$ cat src/rtl/intersection_pkg.sv
// Shared types and default timing for the intersection controller.
package intersection_pkg;

    typedef enum logic [2:0] {
        ALL_RED_B = 3'd0,
        NS_GREEN  = 3'd1,
        NS_ORANGE = 3'd2,
        ALL_RED_A = 3'd3,
        EW_GREEN  = 3'd4,
        EW_ORANGE = 3'd5,
        WALK_A    = 3'd6,
        WALK_B    = 3'd7
    } phase_e;

    localparam int GREEN_T_DEF  = 4;
    localparam int ORANGE_T_DEF = 2;
    localparam int ALLRED_T_DEF = 1;
    localparam int WALK_T_DEF   = 3;
    localparam int CW_DEF       = 4;

    typedef struct packed {
        logic red;
        logic orange;
        logic green;
    } light_t;

    localparam light_t LIGHT_RED    = '{red: 1'b1, orange: 1'b0, green: 1'b0};
    localparam light_t LIGHT_ORANGE = '{red: 1'b0, orange: 1'b1, green: 1'b0};
    localparam light_t LIGHT_GREEN  = '{red: 1'b0, orange: 1'b0, green: 1'b1};

    // Timer reload value for a duration; a zero duration behaves as one cycle.
    function automatic int dur_m1(int t);
        return (t < 1) ? 0 : t - 1;
    endfunction

endpackage

$ cat src/rtl/intersection_controller_if.sv
// Pedestrian handshake and light-head bundle of the intersection controller.
interface intersection_controller_if;
    logic       ped_req;
    logic       ped_ack;
    logic       ns_red;
    logic       ns_orange;
    logic       ns_green;
    logic       ew_red;
    logic       ew_orange;
    logic       ew_green;
    logic       walk;
    logic [2:0] phase;

    modport master (
        output ped_req,
        input  ped_ack, ns_red, ns_orange, ns_green,
        input  ew_red, ew_orange, ew_green, walk, phase
    );

    modport slave (
        input  ped_req,
        output ped_ack, ns_red, ns_orange, ns_green,
        output ew_red, ew_orange, ew_green, walk, phase
    );
endinterface

$ cat src/rtl/phase_timer.sv
// Loadable phase down-counter that holds at zero; done flags a zero count.
module phase_timer #(
    parameter int             CW      = 4,
    parameter logic [CW-1:0]  RST_VAL = '0
) (
    input  logic          clk,
    input  logic          reset,
    input  logic          load,
    input  logic [CW-1:0] load_val,
    output logic          done
);

    logic [CW-1:0] count_q, count_d;

    always_comb begin
        count_d = count_q;
        if (load) begin
            count_d = load_val;
        end else if (count_q != '0) begin
            count_d = count_q - CW'(1);
        end
    end

    always_ff @(posedge clk) begin
        if (reset) count_q <= RST_VAL;
        else       count_q <= count_d;
    end

    assign done = (count_q == '0);

endmodule

$ cat src/rtl/intersection_controller.sv
// Two-head intersection sequencer with all-red clearance phases.
// Pedestrian WALK insertion is present only when INTERSECTION_PED_EN is defined.
module intersection_controller
    import intersection_pkg::*;
#(
    parameter int GREEN_T  = GREEN_T_DEF,
    parameter int ORANGE_T = ORANGE_T_DEF,
    parameter int ALLRED_T = ALLRED_T_DEF,
    parameter int WALK_T   = WALK_T_DEF,
    parameter int CW       = CW_DEF
) (
    input  logic                      clk,
    input  logic                      reset,
    intersection_controller_if.slave  bus
);

    localparam logic [CW-1:0] GREEN_M1  = CW'(dur_m1(GREEN_T));
    localparam logic [CW-1:0] ORANGE_M1 = CW'(dur_m1(ORANGE_T));
    localparam logic [CW-1:0] ALLRED_M1 = CW'(dur_m1(ALLRED_T));
    localparam logic [CW-1:0] WALK_M1   = CW'(dur_m1(WALK_T));

    phase_e        state_q, state_d;
    light_t        ns_q, ns_d, ew_q, ew_d;
    logic          timer_load, timer_done;
    logic [CW-1:0] timer_load_val;

`ifdef INTERSECTION_PED_EN
    logic ped_pending_q, ped_pending_d;
    logic walk_q, walk_d, ped_ack_q, ped_ack_d;
    logic in_walk, entering_walk;
`endif

    phase_timer #(.CW(CW), .RST_VAL(ALLRED_M1)) u_timer (
        .clk      (clk),
        .reset    (reset),
        .load     (timer_load),
        .load_val (timer_load_val),
        .done     (timer_done)
    );

    // NOTE: every always_comb output gets a default first so no path can infer a latch.
    always_comb begin
        state_d    = state_q;
        timer_load = 1'b0;
        if (timer_done) begin
            timer_load = 1'b1;
            case (state_q)
                ALL_RED_B: begin
                    state_d = NS_GREEN;
`ifdef INTERSECTION_PED_EN
                    if (ped_pending_q) state_d = WALK_B;
`endif
                end
                NS_GREEN:  state_d = NS_ORANGE;
                NS_ORANGE: state_d = ALL_RED_A;
                ALL_RED_A: begin
                    state_d = EW_GREEN;
`ifdef INTERSECTION_PED_EN
                    if (ped_pending_q) state_d = WALK_A;
`endif
                end
                EW_GREEN:  state_d = EW_ORANGE;
                EW_ORANGE: state_d = ALL_RED_B;
`ifdef INTERSECTION_PED_EN
                WALK_A:    state_d = EW_GREEN;
                WALK_B:    state_d = NS_GREEN;
`endif
                default:   state_d = ALL_RED_B;
            endcase
        end

        case (state_d)
            NS_GREEN, EW_GREEN:   timer_load_val = GREEN_M1;
            NS_ORANGE, EW_ORANGE: timer_load_val = ORANGE_M1;
            WALK_A, WALK_B:       timer_load_val = WALK_M1;
            default:              timer_load_val = ALLRED_M1;
        endcase

        // Lights follow the next state so the registered heads line up with phase.
        ns_d = LIGHT_RED;
        ew_d = LIGHT_RED;
        case (state_d)
            NS_GREEN:  ns_d = LIGHT_GREEN;
            NS_ORANGE: ns_d = LIGHT_ORANGE;
            EW_GREEN:  ew_d = LIGHT_GREEN;
            EW_ORANGE: ew_d = LIGHT_ORANGE;
            default:   ;
        endcase

`ifdef INTERSECTION_PED_EN
        in_walk       = (state_q == WALK_A) || (state_q == WALK_B);
        walk_d        = (state_d == WALK_A) || (state_d == WALK_B);
        entering_walk = walk_d && !in_walk;
        ped_ack_d     = entering_walk;
        // A request coinciding with WALK entry is served by that WALK.
        if (entering_walk)  ped_pending_d = 1'b0;
        else if (in_walk)   ped_pending_d = ped_pending_q;
        else                ped_pending_d = ped_pending_q | bus.ped_req;
`endif
    end

    // NOTE: sequential state uses non-blocking assignments so all flops update together.
    always_ff @(posedge clk) begin
        if (reset) begin
            state_q       <= ALL_RED_B;
            ns_q          <= LIGHT_RED;
            ew_q          <= LIGHT_RED;
`ifdef INTERSECTION_PED_EN
            ped_pending_q <= 1'b0;
            walk_q        <= 1'b0;
            ped_ack_q     <= 1'b0;
`endif
        end else begin
            state_q       <= state_d;
            ns_q          <= ns_d;
            ew_q          <= ew_d;
`ifdef INTERSECTION_PED_EN
            ped_pending_q <= ped_pending_d;
            walk_q        <= walk_d;
            ped_ack_q     <= ped_ack_d;
`endif
        end
    end

    assign bus.ns_red    = ns_q.red;
    assign bus.ns_orange = ns_q.orange;
    assign bus.ns_green  = ns_q.green;
    assign bus.ew_red    = ew_q.red;
    assign bus.ew_orange = ew_q.orange;
    assign bus.ew_green  = ew_q.green;
    assign bus.phase     = state_q;
`ifdef INTERSECTION_PED_EN
    assign bus.walk      = walk_q;
    assign bus.ped_ack   = ped_ack_q;
`else
    assign bus.walk      = 1'b0;
    assign bus.ped_ack   = 1'b0;
`endif

endmodule

$ cat src/flat_wrapper.sv
// flat-port wrapper written by rule: the top's interface ports become plain ports
module intersection_controller_flat import intersection_pkg::*;
#(
    parameter int GREEN_T  = GREEN_T_DEF,
    parameter int ORANGE_T = ORANGE_T_DEF,
    parameter int ALLRED_T = ALLRED_T_DEF,
    parameter int WALK_T   = WALK_T_DEF,
    parameter int CW       = CW_DEF
)
  (clk, reset, bus_ped_req, bus_ped_ack, bus_ns_red, bus_ns_orange, bus_ns_green, bus_ew_red, bus_ew_orange, bus_ew_green, bus_walk, bus_phase);
  intersection_controller_if bus_i ();
  input  logic clk;
  input  logic reset;
  input wire logic [$bits(bus_i.ped_req)-1:0] bus_ped_req;
  output wire logic [$bits(bus_i.ped_ack)-1:0] bus_ped_ack;
  output wire logic [$bits(bus_i.ns_red)-1:0] bus_ns_red;
  output wire logic [$bits(bus_i.ns_orange)-1:0] bus_ns_orange;
  output wire logic [$bits(bus_i.ns_green)-1:0] bus_ns_green;
  output wire logic [$bits(bus_i.ew_red)-1:0] bus_ew_red;
  output wire logic [$bits(bus_i.ew_orange)-1:0] bus_ew_orange;
  output wire logic [$bits(bus_i.ew_green)-1:0] bus_ew_green;
  output wire logic [$bits(bus_i.walk)-1:0] bus_walk;
  output wire logic [$bits(bus_i.phase)-1:0] bus_phase;
  assign bus_i.ped_req = bus_ped_req;
  assign bus_ped_ack = bus_i.ped_ack;
  assign bus_ns_red = bus_i.ns_red;
  assign bus_ns_orange = bus_i.ns_orange;
  assign bus_ns_green = bus_i.ns_green;
  assign bus_ew_red = bus_i.ew_red;
  assign bus_ew_orange = bus_i.ew_orange;
  assign bus_ew_green = bus_i.ew_green;
  assign bus_walk = bus_i.walk;
  assign bus_phase = bus_i.phase;
  intersection_controller #(.GREEN_T(GREEN_T), .ORANGE_T(ORANGE_T), .ALLRED_T(ALLRED_T), .WALK_T(WALK_T), .CW(CW)) u_core (.clk(clk), .reset(reset), .bus(bus_i));
endmodule
$ cat config.mk
export PLATFORM = asap7
export DESIGN_NAME = intersection_controller_flat
export DESIGN_NICKNAME = d
export VERILOG_FILES = /design/src/rtl/intersection_pkg.sv /design/src/rtl/intersection_controller_if.sv /design/src/rtl/phase_timer.sv /design/src/rtl/intersection_controller.sv /design/src/flat_wrapper.sv
export SDC_FILE = /design/constraint.sdc
export NUM_CORES = 1
export LEC_CHECK = 0
export ABC_AREA = 1
export BUFFER_PORTS_ARGS = -buffer_cell BUFx2_ASAP7_75t_R
export CAP_MARGIN = 30
export CORE_MARGIN = 1
export CORE_UTILIZATION = 30
export CORNER = TC
export DETAILED_ROUTE_END_ITERATION = 6
export SETUP_SLACK_MARGIN = 15.0
export SYNTH_ARGS = -nofsm -noshare
export SYNTH_HDL_FRONTEND = slang
export SYNTH_SLANG_ARGS = --single-unit
$ cat constraint.sdc
# times in ps, capacitances in fF
create_clock -name clk -period 274 [get_ports clk]
set_clock_uncertainty 10 [all_clocks]
set_input_delay 54.8 -clock clk [delete_from_list [all_inputs] [get_ports clk]]
set_output_delay 54.8 -clock clk [all_outputs]
set_load 0.5 [all_outputs]
### Word-level counts from Yosys, hierarchy flattened

Index checks and enable logic that the tools add are counted.

| word-level totals | value |
|---|---|
| output and inout bits | 11 |
| RAM bits | 0 |
| bits of input ports | 3 |
| bits in latches | 0 |
| logic and storage cells | 34 |
| memories | 0 |
| memory bits (read-only) | 0 |
| register bits | 13 |

| operators by class | value |
|---|---|
| bitwise gates (word level) | 0 |
| reductions and logical operators | 7 |
| add/subtract/negate cells | 1 |
| order comparisons | 0 |
| shifts and indexed selects | 0 |
| equal/unequal tests | 10 |
| multiplexer cells | 8 |
| divide/modulo/power cells | 0 |
| multiply operators | 0 |

Operators with widths:

| operator | number |
|---|---|
| 3-bit equality test, second input constant | 5 |
| 3-bit case mux with 5 select lines | 1 |
| 3-bit case mux with 2 select lines | 2 |
| 3-bit by 2-bit equality test with 1-bit output, second input constant | 3 |
| 4-bit two-way mux | 2 |
| 3-bit by 1-bit equality test with 1-bit output, second input constant | 2 |
| 2-bit case mux with 3 select lines | 1 |
| 2-bit OR reduction | 3 |
| 4-bit logical NOT | 1 |
| 4-bit nonzero test | 1 |
| 4-bit by 1-bit subtractor with 4-bit output, second input constant | 1 |
| 3-bit logical NOT | 1 |
| 3-bit two-way mux | 1 |
| 2-bit nonzero test | 1 |
| 1-bit two-way mux | 1 |

### Longest topological paths before layout

Gate-level depths: netlist of the first run.

| logic depth | value |
|---|---|
| word-level depth | 7 |
| depth in mapped cells | 8 |
| depth with buffers taken out | 7 |

### Hierarchy

Synthesis of the first run repeated with hierarchy kept, for this count alone.

| second synthesis, totals | value |
|---|---|
| cell total of the unflattened synthesis | 95 |
| area, all modules | 12.291 sq um |

Modules (own cells, without submodules):

| module | times used | sequential area each (sq um) | area each (sq um) | cells an instance |
|---|---|---|---|---|
| intersection_controller | 1 | 2.624 | 8.413 | 65 |
| phase_timer | 1 | 1.166 | 3.878 | 30 |

### Worst setup path after synthesis of the first run

No wires, ideal clock.

| path | value |
|---|---|
| kind | register to register |
| start | reg u_core.u_timer.count_q[2] |
| end | reg u_core.ns_q (netlist bit u_core.bus.ns_red) |
| setup time | 20.1 ps |
| slack | 47.0 ps |
| required time | 243.9 ps |
| clock period less this slack | 227.0 ps |
| stages on the path, launching flop included | 8 |
| arrival time | 196.9 ps |
| buffers on the path | 0 |
| path through | DFFHQNx1 -> NAND2x2 -> INVx3 -> NAND2x2 -> OAI21x1 -> NAND2x1 -> NOR2x1 -> NOR2x2 |

| between the ends | value |
|---|---|
| word-level cells in the longest chain between the ends | 4 |
| elaborated cells on any way between the ends | 5 |
| classes of those cells | eq/ne: 2; mux: 2; reduce/logical: 1 |

RTL lines:

| element | line | source |
|---|---|---|
| start: declaration | phase_timer.sv:13 | `logic [CW-1:0] count_q, count_d;` |
| start signal: assignment | phase_timer.sv:26 | `else count_q <= count_d;` |
| 4-bit logical NOT (*) | phase_timer.sv:29 | `assign done = (count_q == '0);` |
| 3-bit two-way mux (*) | intersection_controller.sv:45 | `if (timer_done) begin` |
| 3-bit by 2-bit equality test with 1-bit output / 3-bit by 1-bit equality test with 1-bit output (equally long branches) | intersection_controller.sv:82 | `case (state_d)` |
| 3-bit case mux with 2 select lines (*) | intersection_controller.sv:82 |  |
| end signal: assignment | intersection_controller.sv:115 | `ns_q <= ns_d;` |
| end: declaration | intersection_controller.sv:23 | `light_t ns_q, ns_d, ew_q, ew_d;` |

Every way passes the cells marked *; elsewhere a longest branch is shown, timed or not.
A chain may end at the register's enable or synchronous reset.

### Final worst setup path of the first run

| path | value |
|---|---|
| start | reg u_core.state_q[2], in the netlist u_core.bus.phase[2] |
| end | out bus_phase[2] |

RTL lines:

| element | line | source |
|---|---|---|
| start: declaration | intersection_controller.sv:22 | `phase_e state_q, state_d;` |
| start signal: assignment | intersection_controller.sv:114 | `state_q <= state_d;` |
| end: declaration | flat_wrapper.sv:23 | `output wire logic [$bits(bus_i.phase)-1:0] bus_phase;` |

No word-level cell between the ends.

==> qor.yml, run 1 <==
outcome:
  status: "complete, no violations"
logic_synthesis:
  synthTopCellsByCount: "DFFHQNx1 (13), INVx1 (12), NAND2x1 (9)"
  syn_area_um2: 11.11
  yosysWarningCount: 1
  synth_top_area_share_pct: 34.12
  avgSynthCellArea_um2: 0.1339
  synth_area_leaders: "DFFHQNx1 (34%), NOR2x2 (9.2%), AOI21x1 (8.4%)"
  synth_cells: 83
  synth.distinct_cells: 20
  synth.most_common_cell: "DFFHQNx1"
  yosys.area.top_type: "DFFHQNx1"
  synth.ff_latch_count: 13
  synth_ff_type: "DFFHQNx1"
  seq_area_frac_synth_pct: 34.12
  async_flop_share_pct: 0
hold_path:
  holdPathEnd: "u_core.u_timer.count_q[1]$_SDFF_PP0_"
  hold_path_class: "in -> reg"
  min_from: "reset"
  hold_depth: 2
pwr:
  pwr_density_cell_nw_per_um2: 22860
  ir_worst_vdd_mv: 3.650
  finalPower_w: 0.0002907
  power_leakage_nw: 10.34
clock_network:
  cts_tree: "built"
  postCtsSetupBuffers: 0
  cts_inserted_buffers: 3
  root_buffer: "BUFx2"
  clk_pin_slew_ps: 24
  clock-sinks: 13
  htreeDepth: 1
  clock_latency_ps: 41
  clk_path_buf_depth: 2
detailed_routing:
  wl_um: 143
  drt_iter0_drc: 22
  dr_total_vias: 616
  vias_per_cell: 4.432
  wl_m2_um: 56
  dr.pass1.iters: 2
  drc_errors: 0
  wl_m3_um: 70
  wl_per_cell_um: 1.029
  detail-route-antenna-nets: 0
  wl_m4_um: 7
run:
  max-cap-violations: 0
critical_path:
  worst-r2r-setup-slack_ps: 37
  worstSetupStartpointType: "flop"
  r2r_cells: 7
  worstSetupPathType: "reg -> out"
  critPathCaptureType: "output pin"
  cp.required_ps: 209
  worstReg2RegStart: "u_core.u_timer.count_q[2]$_SDFF_PP0_"
  crit_fanout: 6
  rr_endpoint: "u_core.bus.ns_red$_SDFF_PP1_"
  critical_path_arrival_ps: 177
global_route:
  grt_max_degree: 9
  grt_overflow_total: 0
  grt_util_all_layers_pct: 3.144
  grt_pass1_wl_um: 261
  grt_pass1_vias: 624
placement:
  dp_hpwl_um: 123.6
  place_area_um2: 12.41
  gp_congestion: 0.4568
  portBuffers: 10
timing:
  hold_viol: 0
  relSlewSlack_pct: 71.49
  drv_slew: 0
  post-route-min-period_ps: 242.1
  setup-tns-final_ps: 0
  max_freq_mhz: 4130
  setup_viol: 0
  rsz0062_at_grt: "no"
  final.period_utilization_pct: 88.37
  tightest_slew_ps: 91.23
floorplan:
  start_util_pct: 30.93
  core_um2: 35.93
  die_area_um2: 65.37
  die_w_um: 8.085
  row_count: 22
  die_y_um: 8.085
  io_pins: 14
cells_and_area:
  utilization_pct: 35.39
  stdcell_area_um2: 12.71
  drive_gt1_share_pct: 37.89
  antennaDiodeCount: 0
  num-nets-final: 99
  area_growth_pct: 14.44
  fillers: 175
-- cell type report --
| cell class | count | area (um^2) | area share, % |
|---|---|---|---|
| tie cells | 2 | 0.08748 | 0.6881 |
| repair buffers | 12 | 0.9040 | 7.110 |
| multi-input cells | 48 | 5.526 | 43.46 |
| clock buffers | 4 | 0.2916 | 2.294 |
| well taps | 44 | 1.283 | 10.09 |
| inverters | 16 | 0.8165 | 6.422 |
| flip-flops and latches | 13 | 3.805 | 29.93 |
-- sequential cells by signal, indices dropped and copies added, names as in the netlist --
name and flops:
u_core.u_timer.count_q 4, u_core.bus.ns_orange 1, u_core.bus.ns_green 1, u_core.bus.ew_red 1
u_core.bus.ew_orange 1, u_core.bus.ns_red 1, u_core.bus.phase 3, u_core.bus.ew_green 1
-- worst max path at each step --
stage	startpoint	to	slack [ps]	depth (start not counted)
2_1_floorplan	u_core.u_timer.count_q[2]$_SDFF_PP0_	u_core.bus.ns_red$_SDFF_PP1_	47	7
3_3_place_gp	u_core.bus.phase[0]$_SDFF_PP0_	u_core.bus.ns_red$_SDFF_PP1_	27	7
3_5_place_dp	u_core.bus.phase[0]$_SDFF_PP0_	u_core.bus.ns_red$_SDFF_PP1_	24	7
4_1_cts	u_core.bus.phase[0]$_SDFF_PP0_	bus_phase[0]	19	2
5_1_grt	u_core.bus.phase[2]$_SDFF_PP0_	bus_phase[2]	25	2
6_report	u_core.bus.phase[2]$_SDFF_PP0_	bus_phase[2]	32	2
-- cell usage in the layout, fill, tap and decap left out, drive strengths merged --
| master | synthesis | routed |
|---|---|---|
| DFFHQN | 13 | 13 |
| NAND3 | 3 | 3 |
| AND3 | 2 | 2 |
| OAI21 | 4 | 4 |
| OA211 | 1 | 1 |
| OR3 | 3 | 3 |
| TIELO | 1 | 2 |
| AOI21 | 8 | 8 |
| NAND2 | 13 | 13 |
| NOR2 | 11 | 11 |
| OA21 | 2 | 2 |
| AND2 | 1 | 1 |
| INV | 16 | 16 |
| BUF | 5 | 16 |
-- per-stage QoR --
step                worst slack (ps)  std cells  hold slack (ps)
finish                         31.87        139            21.60
global route                   25.46        139            20.31
CTS                            19.13        139            20.17
detailed placement             23.81        135            60.32
global placement               27.25        135            59.29
floorplan                      47.04         84            39.51
-- critical path: stages, from the launching register on --
cell,delay (ps)
DFFHQNx1,92
INVx5,20
BUFx2,24
-- per-layer routing --
metal	GRT usage (%)	part of all wire, %	vias to the layer above
M7	0	0	-
M6	0	0	0
M5	2.115	5.6	0
M4	0.8181	4.9	11
M3	6.033	49	24
M2	6.453	39	309
M1	-	-	272
-- kinds of logic (layout without fill, tap and decap cells) --
logic type	count (synthesis)	count (layout)	share of synthesized area, %
AO/OA/AOI/OAI	15	15	15.49
flip-flops	13	13	34.12
buffers and inverters	21	32	15.75
other	1	2	0.3937
AND/OR/NAND/NOR	33	33	34.25
-- where the power goes --
| part | switching (W) | leakage (nW) | internal [W] | total [W] |
|---|---|---|---|---|
| clock | 0.0000174 | 0.273 | 0.0000148 | 0.0000322 |
| combinational | 0.0000964 | 7.13 | 0.0000616 | 0.000158 |
| sequential | 0.0000179 | 2.94 | 0.0000826 | 0.000101 |
-- repair_timing --
| item | in CTS | in global routing |
|---|---|---|
| resized for setup | 0 | 1 |
| endpoints found under the setup margin | 0 | 1 |
| hold buffers | 0 | 0 |
(Power assumes the default switching activity.)
==> run 2: changes to the inputs <==
--- a/config.mk
+++ b/config.mk
@@ -8,10 +8,12 @@
 export ABC_AREA = 1
 export BUFFER_PORTS_ARGS = -buffer_cell BUFx2_ASAP7_75t_R
 export CAP_MARGIN = 30
+export CORE_ASPECT_RATIO = 0.8
 export CORE_MARGIN = 1
 export CORE_UTILIZATION = 30
 export CORNER = TC
 export DETAILED_ROUTE_END_ITERATION = 6
+export GPL_TIMING_DRIVEN = 0
 export SETUP_SLACK_MARGIN = 15.0
 export SYNTH_ARGS = -nofsm -noshare
 export SYNTH_HDL_FRONTEND = slang
==> run 2 against run 1 <==
Global-route usage increased by 0.070 points. Sequential share of layout area down 1.4 points. Core utilization grew 3.0 points. Power increased by 6.1%. Via count rose by 5.0%. Final cell count fell by 2.2%. Register-to-register slack got worse by 4 ps. Non-clock buffer count is 3 higher. Worst setup slack better by 1.2 ps. Maximum frequency up 0.51%. Sequential power down 6%.
==> qor.yml, run 2 (synthesis results as in run 1) <==
placement:
  gp_congestion: 0.4726  # was 0.4568
  portBuffers: 10  # unchanged
  dp_hpwl_um: 131.1  # was 123.6 um
  place_area_um2: 12.99  # was 12.41 um^2
global_route:
  grt_pass1_wl_um: 270  # was 261 um
  grt_util_all_layers_pct: 3.214  # was 3.144%
  grt_pass1_vias: 639  # was 624
  grt_max_degree: 10  # was 9
  grt_overflow_total: 0  # unchanged
clock_network:
  clk_pin_slew_ps: 24  # about the same
  postCtsSetupBuffers: 0  # unchanged
  clk_path_buf_depth: 2  # unchanged
  cts_tree: "built"  # unchanged
  clock_latency_ps: 41  # about the same
  cts_inserted_buffers: 3  # unchanged
  cts_resized: 0  # unchanged
  htreeDepth: 1  # unchanged
  clock-sinks: 13  # unchanged
  root_buffer: "BUFx2"  # unchanged
  hold_buffers: 0  # unchanged
critical_path:
  crit_fanout: 5  # was 6
  path_cells: "NAND2x2 > INVx3 > NAND2x2 > OAI21x1 > NAND2x1 > NOR2x1 > NOR2x2"  # was INVx5 > BUFx2
  critPathCaptureType: "flop"  # was output pin
  worst_path_dominant_cell_family: "simple AND/OR/NAND/NOR gates"  # was flip-flops
  critical_path_arrival_ps: 261  # was 177 ps
  worst_path_largest_cell_delay_ps: 69  # was 92 ps
  critPathBufInv: 1  # was 2
  worstSetupStartpoint: "u_core.u_timer.count_q[2]$_SDFF_PP0_"  # was u_core.bus.phase[2]$_SDFF_PP0_
  worstSetupPathType: "reg -> reg"  # was reg -> out
  cp.required_ps: 294  # was 209 ps
  slowest_stage: "DFFHQNx1"  # unchanged
  crit_top_cell: "NAND2x2"
  worstReg2RegStart: "u_core.u_timer.count_q[2]$_SDFF_PP0_"  # unchanged
  worstSetupStartpointType: "flop"  # unchanged
floorplan:
  die_area_um2: 65.51  # was 65.37 um^2
  core_um2: 34.63  # was 35.93 um^2
  die_w_um: 8.803  # was 8.085 um
  io_pins: 14  # unchanged
  start_util_pct: 32.08  # was 30.93%
  die_y_um: 7.442  # was 8.085 um
  row_count: 19  # was 22
pwr:
  ir_worst_vdd_mv: 4.353  # was 3.650 mV
  p_switching_w: 0.0001371  # was 0.0001317 W
  swShare_pct: 44.46  # was 45.31%
  power_leakage_nw: 12.33  # was 10.34 nW
  comb_power_share_pct: 58.6  # was 54.3%
  internal_power_w: 0.0001713  # was 0.0001590 W
  pwr_density_cell_nw_per_um2: 23220  # was 22860 nW/um^2
  clockPowerShare_pct: 10.6  # was 11.1%
  seq_power_share_pct: 30.8  # was 34.6%
detailed_routing:
  wl_um: 152  # was 143 um
  drt_iter0_drc: 20  # was 22
  wl_m4_um: 14  # was 7 um
  wl_per_cell_um: 1.118  # was 1.029 um
  dr_total_vias: 647  # was 616
  wl_m2_um: 68  # was 56 um
  wl_m3_um: 67  # was 70 um
  vias_per_cell: 4.757  # was 4.432
  drc_errors: 0  # unchanged
  detail-route-antenna-nets: 0  # unchanged
  dr.pass1.iters: 3  # was 2
cells_and_area:
  fillers: 176  # was 175
  stdcell_area_um2: 13.28  # was 12.71 um^2
  layout_common_cells: "BUFx2 (16), DFFHQNx1 (13), INVx1 (12)"  # was BUFx2 (14), INVx1 (12), DFFHQNx1 (12)
  area_growth_pct: 19.55  # was 14.44%
  largest_reg_flops: 4  # unchanged
  antennaDiodeCount: 0  # unchanged
  multi_input_area_um2: 5.526  # unchanged
  final_common_cell: "BUFx2"  # unchanged
  regMostFlops: "u_core.u_timer.count_q"  # unchanged
  regArea_um2: 3.791  # was 3.805 um^2
  drive_gt1_share_pct: 38.78  # was 37.89%
  num-nets-final: 102  # was 99
run:
  max-cap-violations: 0  # unchanged
timing:
  max_freq_mhz: 4151  # was 4130 MHz
  timing.hold.ws_ps: 21.53  # was 21.60 ps
  setup_viol: 0  # unchanged
  final.period_utilization_pct: 87.93  # was 88.37%
  tightest_slew_ps: 57.14  # was 91.23 ps
  post-route-min-period_ps: 240.9  # was 242.1 ps
  rsz0062_at_grt: "no"  # unchanged
  drv_slew: 0  # unchanged
  relSlewSlack_pct: 82.15  # was 71.49%
  hold_viol: 0  # unchanged
  setup-tns-final_ps: 0  # unchanged
outcome:
  status: "complete, no violations"  # unchanged
hold_path:
  min_from: "reset"  # unchanged
  hold_path_class: "in -> reg"  # unchanged
run 2: cell types whose count changed in the layout (fill, tap and decap cells not counted), sizes merged:
cell  change
BUF       +3
run 2: worst reg2reg max path: stages (launching register included):
cell and delay, ps:
DFFHQNx1 69, NAND2x2 34, INVx3 17, NAND2x2 20, OAI21x1 24, NAND2x1 22, NOR2x1 20, NOR2x2 13
run 2: per-stage QoR:
| step | utilization, % | total power, W | std cells | setup WS (ps) |
|---|---|---|---|---|
| 6_report | 38.36 | 0.0003084 | 136 | 33.08 |
| 3_3_place_gp | 37.52 | 0.0002773 | 132 | 34.00 |
| 5_1_grt | 38.36 | 0.0003217 | 136 | 23.63 |
| 4_1_cts | 38.36 | 0.0003107 | 136 | 32.70 |
| 3_5_place_dp | 37.52 | 0.0002796 | 132 | 31.71 |
| 2_1_floorplan | - | 0.0002563 | 84 | 47.04 |
run 2: power groups by stage:
stage	Clock [W]	Combinational, W	Sequential, W
detailed placement	0	0.000182	0.0000978
CTS	0.0000334	0.000182	0.0000950
finish	0.0000326	0.000181	0.0000950
global placement	0	0.000180	0.0000976
floorplan	0	0.000159	0.0000970
global route	0.0000351	0.000191	0.0000958
run 2: area by class of cell:
class / instances / area share [%]
tie cells: 2 / 0.6586
multi-input cells: 48 / 41.60
flip-flops and latches: 13 / 28.54
well taps: 38 / 8.342
inverters: 16 / 6.147
repair buffers: 10 / 5.488
plain buffers: 5 / 7.025
clock buffers: 4 / 2.195
run 2: per-layer routing:
layer  vias up  part of all wire (%)  track usage (%)
M1         278                     -                -
M3          27                    44            5.524
M2         334                    45            7.684
M6           0                     0                0
M4           8                   9.2            1.507
M7           -                     0                0
M5           0                   1.3            1.107
run 2: path summary, 6_finish.rpt:
path / to / slack (ps) / cells past startpoint
worst max-delay path: u_core.bus.ns_red$_SDFF_PP1_ / 33 / 7
worst min-delay path: u_core.u_timer.count_q[1]$_SDFF_PP0_ / 22 / 2
worst max register to register: u_core.bus.ns_red$_SDFF_PP1_ / 33 / 7
worst min register to register: u_core.u_timer.count_q[3]$_SDFF_PP0_ / 60 / 2
==> run 3: changes to the inputs <==
--- a/config.mk
+++ b/config.mk
@@ -8,13 +8,15 @@
 export ABC_AREA = 1
 export BUFFER_PORTS_ARGS = -buffer_cell BUFx2_ASAP7_75t_R
 export CAP_MARGIN = 30
-export CORE_ASPECT_RATIO = 0.8
+export CORE_ASPECT_RATIO = 1.5
 export CORE_MARGIN = 1
 export CORE_UTILIZATION = 30
 export CORNER = TC
+export CTS_BUF_LIST = BUFx8_ASAP7_75t_R BUFx16f_ASAP7_75t_R
 export DETAILED_ROUTE_END_ITERATION = 6
 export GPL_TIMING_DRIVEN = 0
 export SETUP_SLACK_MARGIN = 15.0
 export SYNTH_ARGS = -nofsm -noshare
 export SYNTH_HDL_FRONTEND = slang
 export SYNTH_SLANG_ARGS = --single-unit
+export TNS_END_PERCENT = 1
==> run 3 against run 2 <==
Die area rose by 0.53%. Final cell count rose by 12%. Clock power rose by 74%. Global-route usage rose by 0.11 points. Power rose by 7.6%. Sequential power rose by 1%. Register-to-register slack improved by 5 ps. Wire length rose by 1.3%. Critical endpoint unchanged.
==> qor.yml, run 3 (synthesis results as in run 1) <==
outcome:
  status: "complete, no violations"  # unchanged
critical_path:
  slowest_stage: "DFFHQNx1"  # unchanged
  worstReg2RegStart: "u_core.u_timer.count_q[2]$_SDFF_PP0_"  # unchanged
  worst_path_largest_cell_delay_ps: 65  # was 69 ps
  crit_path_end: "u_core.bus.ns_red$_SDFF_PP1_"  # unchanged
  crit_fanout: 5  # unchanged
  worstSetupPathType: "reg -> reg"  # unchanged
  cp.required_ps: 295  # was 294 ps
  critical_path_arrival_ps: 257  # was 261 ps
  crit_top_cell: "NAND2x2"  # unchanged
  rr_endpoint: "u_core.bus.ns_red$_SDFF_PP1_"  # unchanged
  path_cells: "NAND2x2 > INVx3 > NAND2x2 > OAI21x1 > NAND2x1 > NOR2x1 > NOR2x2"  # unchanged
  worst_path_dominant_cell_family: "simple AND/OR/NAND/NOR gates"  # unchanged
  critPathCaptureType: "flop"  # unchanged
  worstSetupStartpointType: "flop"  # unchanged
  worstSetupStartpoint: "u_core.u_timer.count_q[2]$_SDFF_PP0_"  # unchanged
  worst-r2r-setup-slack_ps: 38  # was 33 ps
  r2r_cells: 7  # unchanged
  cp_num_cells: 7  # unchanged
  critPathBufInv: 1  # unchanged
pwr:
  seq_power_share_pct: 28.9  # was 30.8%
  comb_power_share_pct: 54.0  # was 58.6%
  internal_power_w: 0.0001951  # was 0.0001713 W
  power_leakage_nw: 12.80  # was 12.33 nW
  swShare_pct: 41.20  # was 44.46%
  pwr_density_cell_nw_per_um2: 23660  # was 23220 nW/um^2
  clockPowerShare_pct: 17.1  # was 10.6%
  ir_worst_vdd_mv: 7.472  # was 4.353 mV
  p_switching_w: 0.0001367  # was 0.0001371 W
global_route:
  grt_util_all_layers_pct: 3.326  # was 3.214%
  grt_pass1_vias: 679  # was 639
  grt_overflow_total: 0  # unchanged
  grt_pass1_wl_um: 270  # unchanged
  grt_max_degree: 10  # unchanged
floorplan:
  io_pins: 14  # unchanged
  die_w_um: 6.968  # was 8.803 um
  die_area_um2: 65.86  # was 65.51 um^2
  start_util_pct: 31.01  # was 32.08%
  row_count: 27  # was 19
  die_y_um: 9.452  # was 7.442 um
  core_um2: 35.82  # was 34.63 um^2
detailed_routing:
  drc_errors: 0  # unchanged
  wl_um: 154  # was 152 um
  vias_per_cell: 4.283  # was 4.757
  dr_total_vias: 651  # was 647
  detail-route-antenna-nets: 0  # unchanged
  dr.pass1.iters: 2  # was 3
  wl_per_cell_um: 1.013  # was 1.118 um
  drt_iter0_drc: 2  # was 20
clock_network:
  root_buffer: "BUFx8"  # was BUFx2
  postCtsSetupBuffers: 0  # unchanged
  hold_buffers: 0  # unchanged
  htreeDepth: 1  # unchanged
  clk_path_buf_depth: 2  # unchanged
  cts_tree: "built"  # unchanged
  clk_pin_slew_ps: 12  # was 24 ps
  clock-sinks: 13  # unchanged
  cts_resized: 0  # unchanged
  cts_inserted_buffers: 3  # unchanged
  clock_latency_ps: 43  # was 41 ps
timing:
  relSlewSlack_pct: 81.88  # was 82.15%
  max_freq_mhz: 4243  # was 4151 MHz
  setup_ws_ps: 38.33  # was 33.08 ps
  tightest_slew_ps: 57.99  # was 57.14 ps
  drv_slew: 0  # unchanged
  rsz0062_at_grt: "no"  # unchanged
  hold_viol: 0  # unchanged
  setup_viol: 0  # unchanged
  setup-tns-final_ps: 0  # unchanged
  post-route-min-period_ps: 235.7  # was 240.9 ps
  final.period_utilization_pct: 86.01  # was 87.93%
placement:
  dp_hpwl_um: 129.7  # was 131.1 um
  placed_cells: 148  # was 132
  preCtsSetupSlack_ps: 33.30  # was 31.71 ps
  portBuffers: 10  # unchanged
  gp_congestion: 0.4827  # was 0.4726
cells_and_area:
  regMostFlops: "u_core.u_timer.count_q"  # unchanged
  layoutNonFillerInstCount: 152  # was 136
  largest_reg_flops: 4  # unchanged
  layout_common_cells: "INVx1 (13), DFFHQNx1 (13), BUFx2 (12)"  # was BUFx2 (16), DFFHQNx1 (13), INVx1 (12)
  antennaDiodeCount: 0  # unchanged
  drive_gt1_share_pct: 37.76  # was 38.78%
  num-nets-final: 102  # unchanged
  utilization_pct: 39.15  # was 38.36%
  area_growth_pct: 26.25  # was 19.55%
hold_path:
  hold_depth: 2  # unchanged
  hold_path_class: "in -> reg"  # unchanged
run:
  max-cap-violations: 0  # unchanged
==> run 3: worst min path at each step <==
stage / startpoint / to
after CTS: reset / u_core.u_timer.count_q[1]$_SDFF_PP0_
final: reset / u_core.u_timer.count_q[1]$_SDFF_PP0_
after floorplan: reset / u_core.u_timer.count_q[1]$_SDFF_PP0_
after detailed placement: u_core.u_timer.count_q[3]$_SDFF_PP0_ / u_core.u_timer.count_q[3]$_SDFF_PP0_
after global placement: u_core.u_timer.count_q[3]$_SDFF_PP0_ / u_core.u_timer.count_q[3]$_SDFF_PP0_
after global routing: reset / u_core.u_timer.count_q[1]$_SDFF_PP0_
==> run 3: per-stage QoR <==
step	hold WS [ps]	cell area (um^2)	total power, W
floorplan	39.51	11.15	0.0002563
global placement	59.09	13.46	0.0002769
detailed placement	59.55	13.46	0.0002783
CTS	21.58	14.03	0.0003360
global route	21.74	14.03	0.0003455
finish	21.56	14.03	0.0003318
==> run 3: final cells by class <==
class                           instances  area (um^2)
Clock inverter                          1      0.04374
Timing Repair Buffer                   10       0.7290
Sequential cell                        13        3.791
Multi-Input combinational cell         48        5.526
Clock buffer                            3       0.5249
Buffer                                  5       0.9331
Tap cell                               54        1.575
Tie cell                                2      0.08748
Fill cell                             189        21.80
Inverter                               16       0.8165
==> run 3: power by group through the flow <==
stage / logic (W) / clock network [W] / registers [W]
after floorplan: 0.000159 / 0 / 0.0000970
after global placement: 0.000179 / 0 / 0.0000975
after detailed placement: 0.000181 / 0 / 0.0000977
after CTS: 0.000181 / 0.0000587 / 0.0000960
after global routing: 0.000188 / 0.0000601 / 0.0000969
final: 0.000179 / 0.0000566 / 0.0000960
==> run 3: layer usage <==
| metal | wire length [um] | global-route usage [%] | share of wire [%] |
|---|---|---|---|
| M2 | 55 | 5.665 | 36 |
| M3 | 82 | 6.981 | 53 |
| M4 | 5 | 0.8745 | 3.2 |
| M5 | 10 | 2.684 | 6.5 |
| M6 | 0 | 0 | 0 |
| M7 | 0 | 0 | 0 |
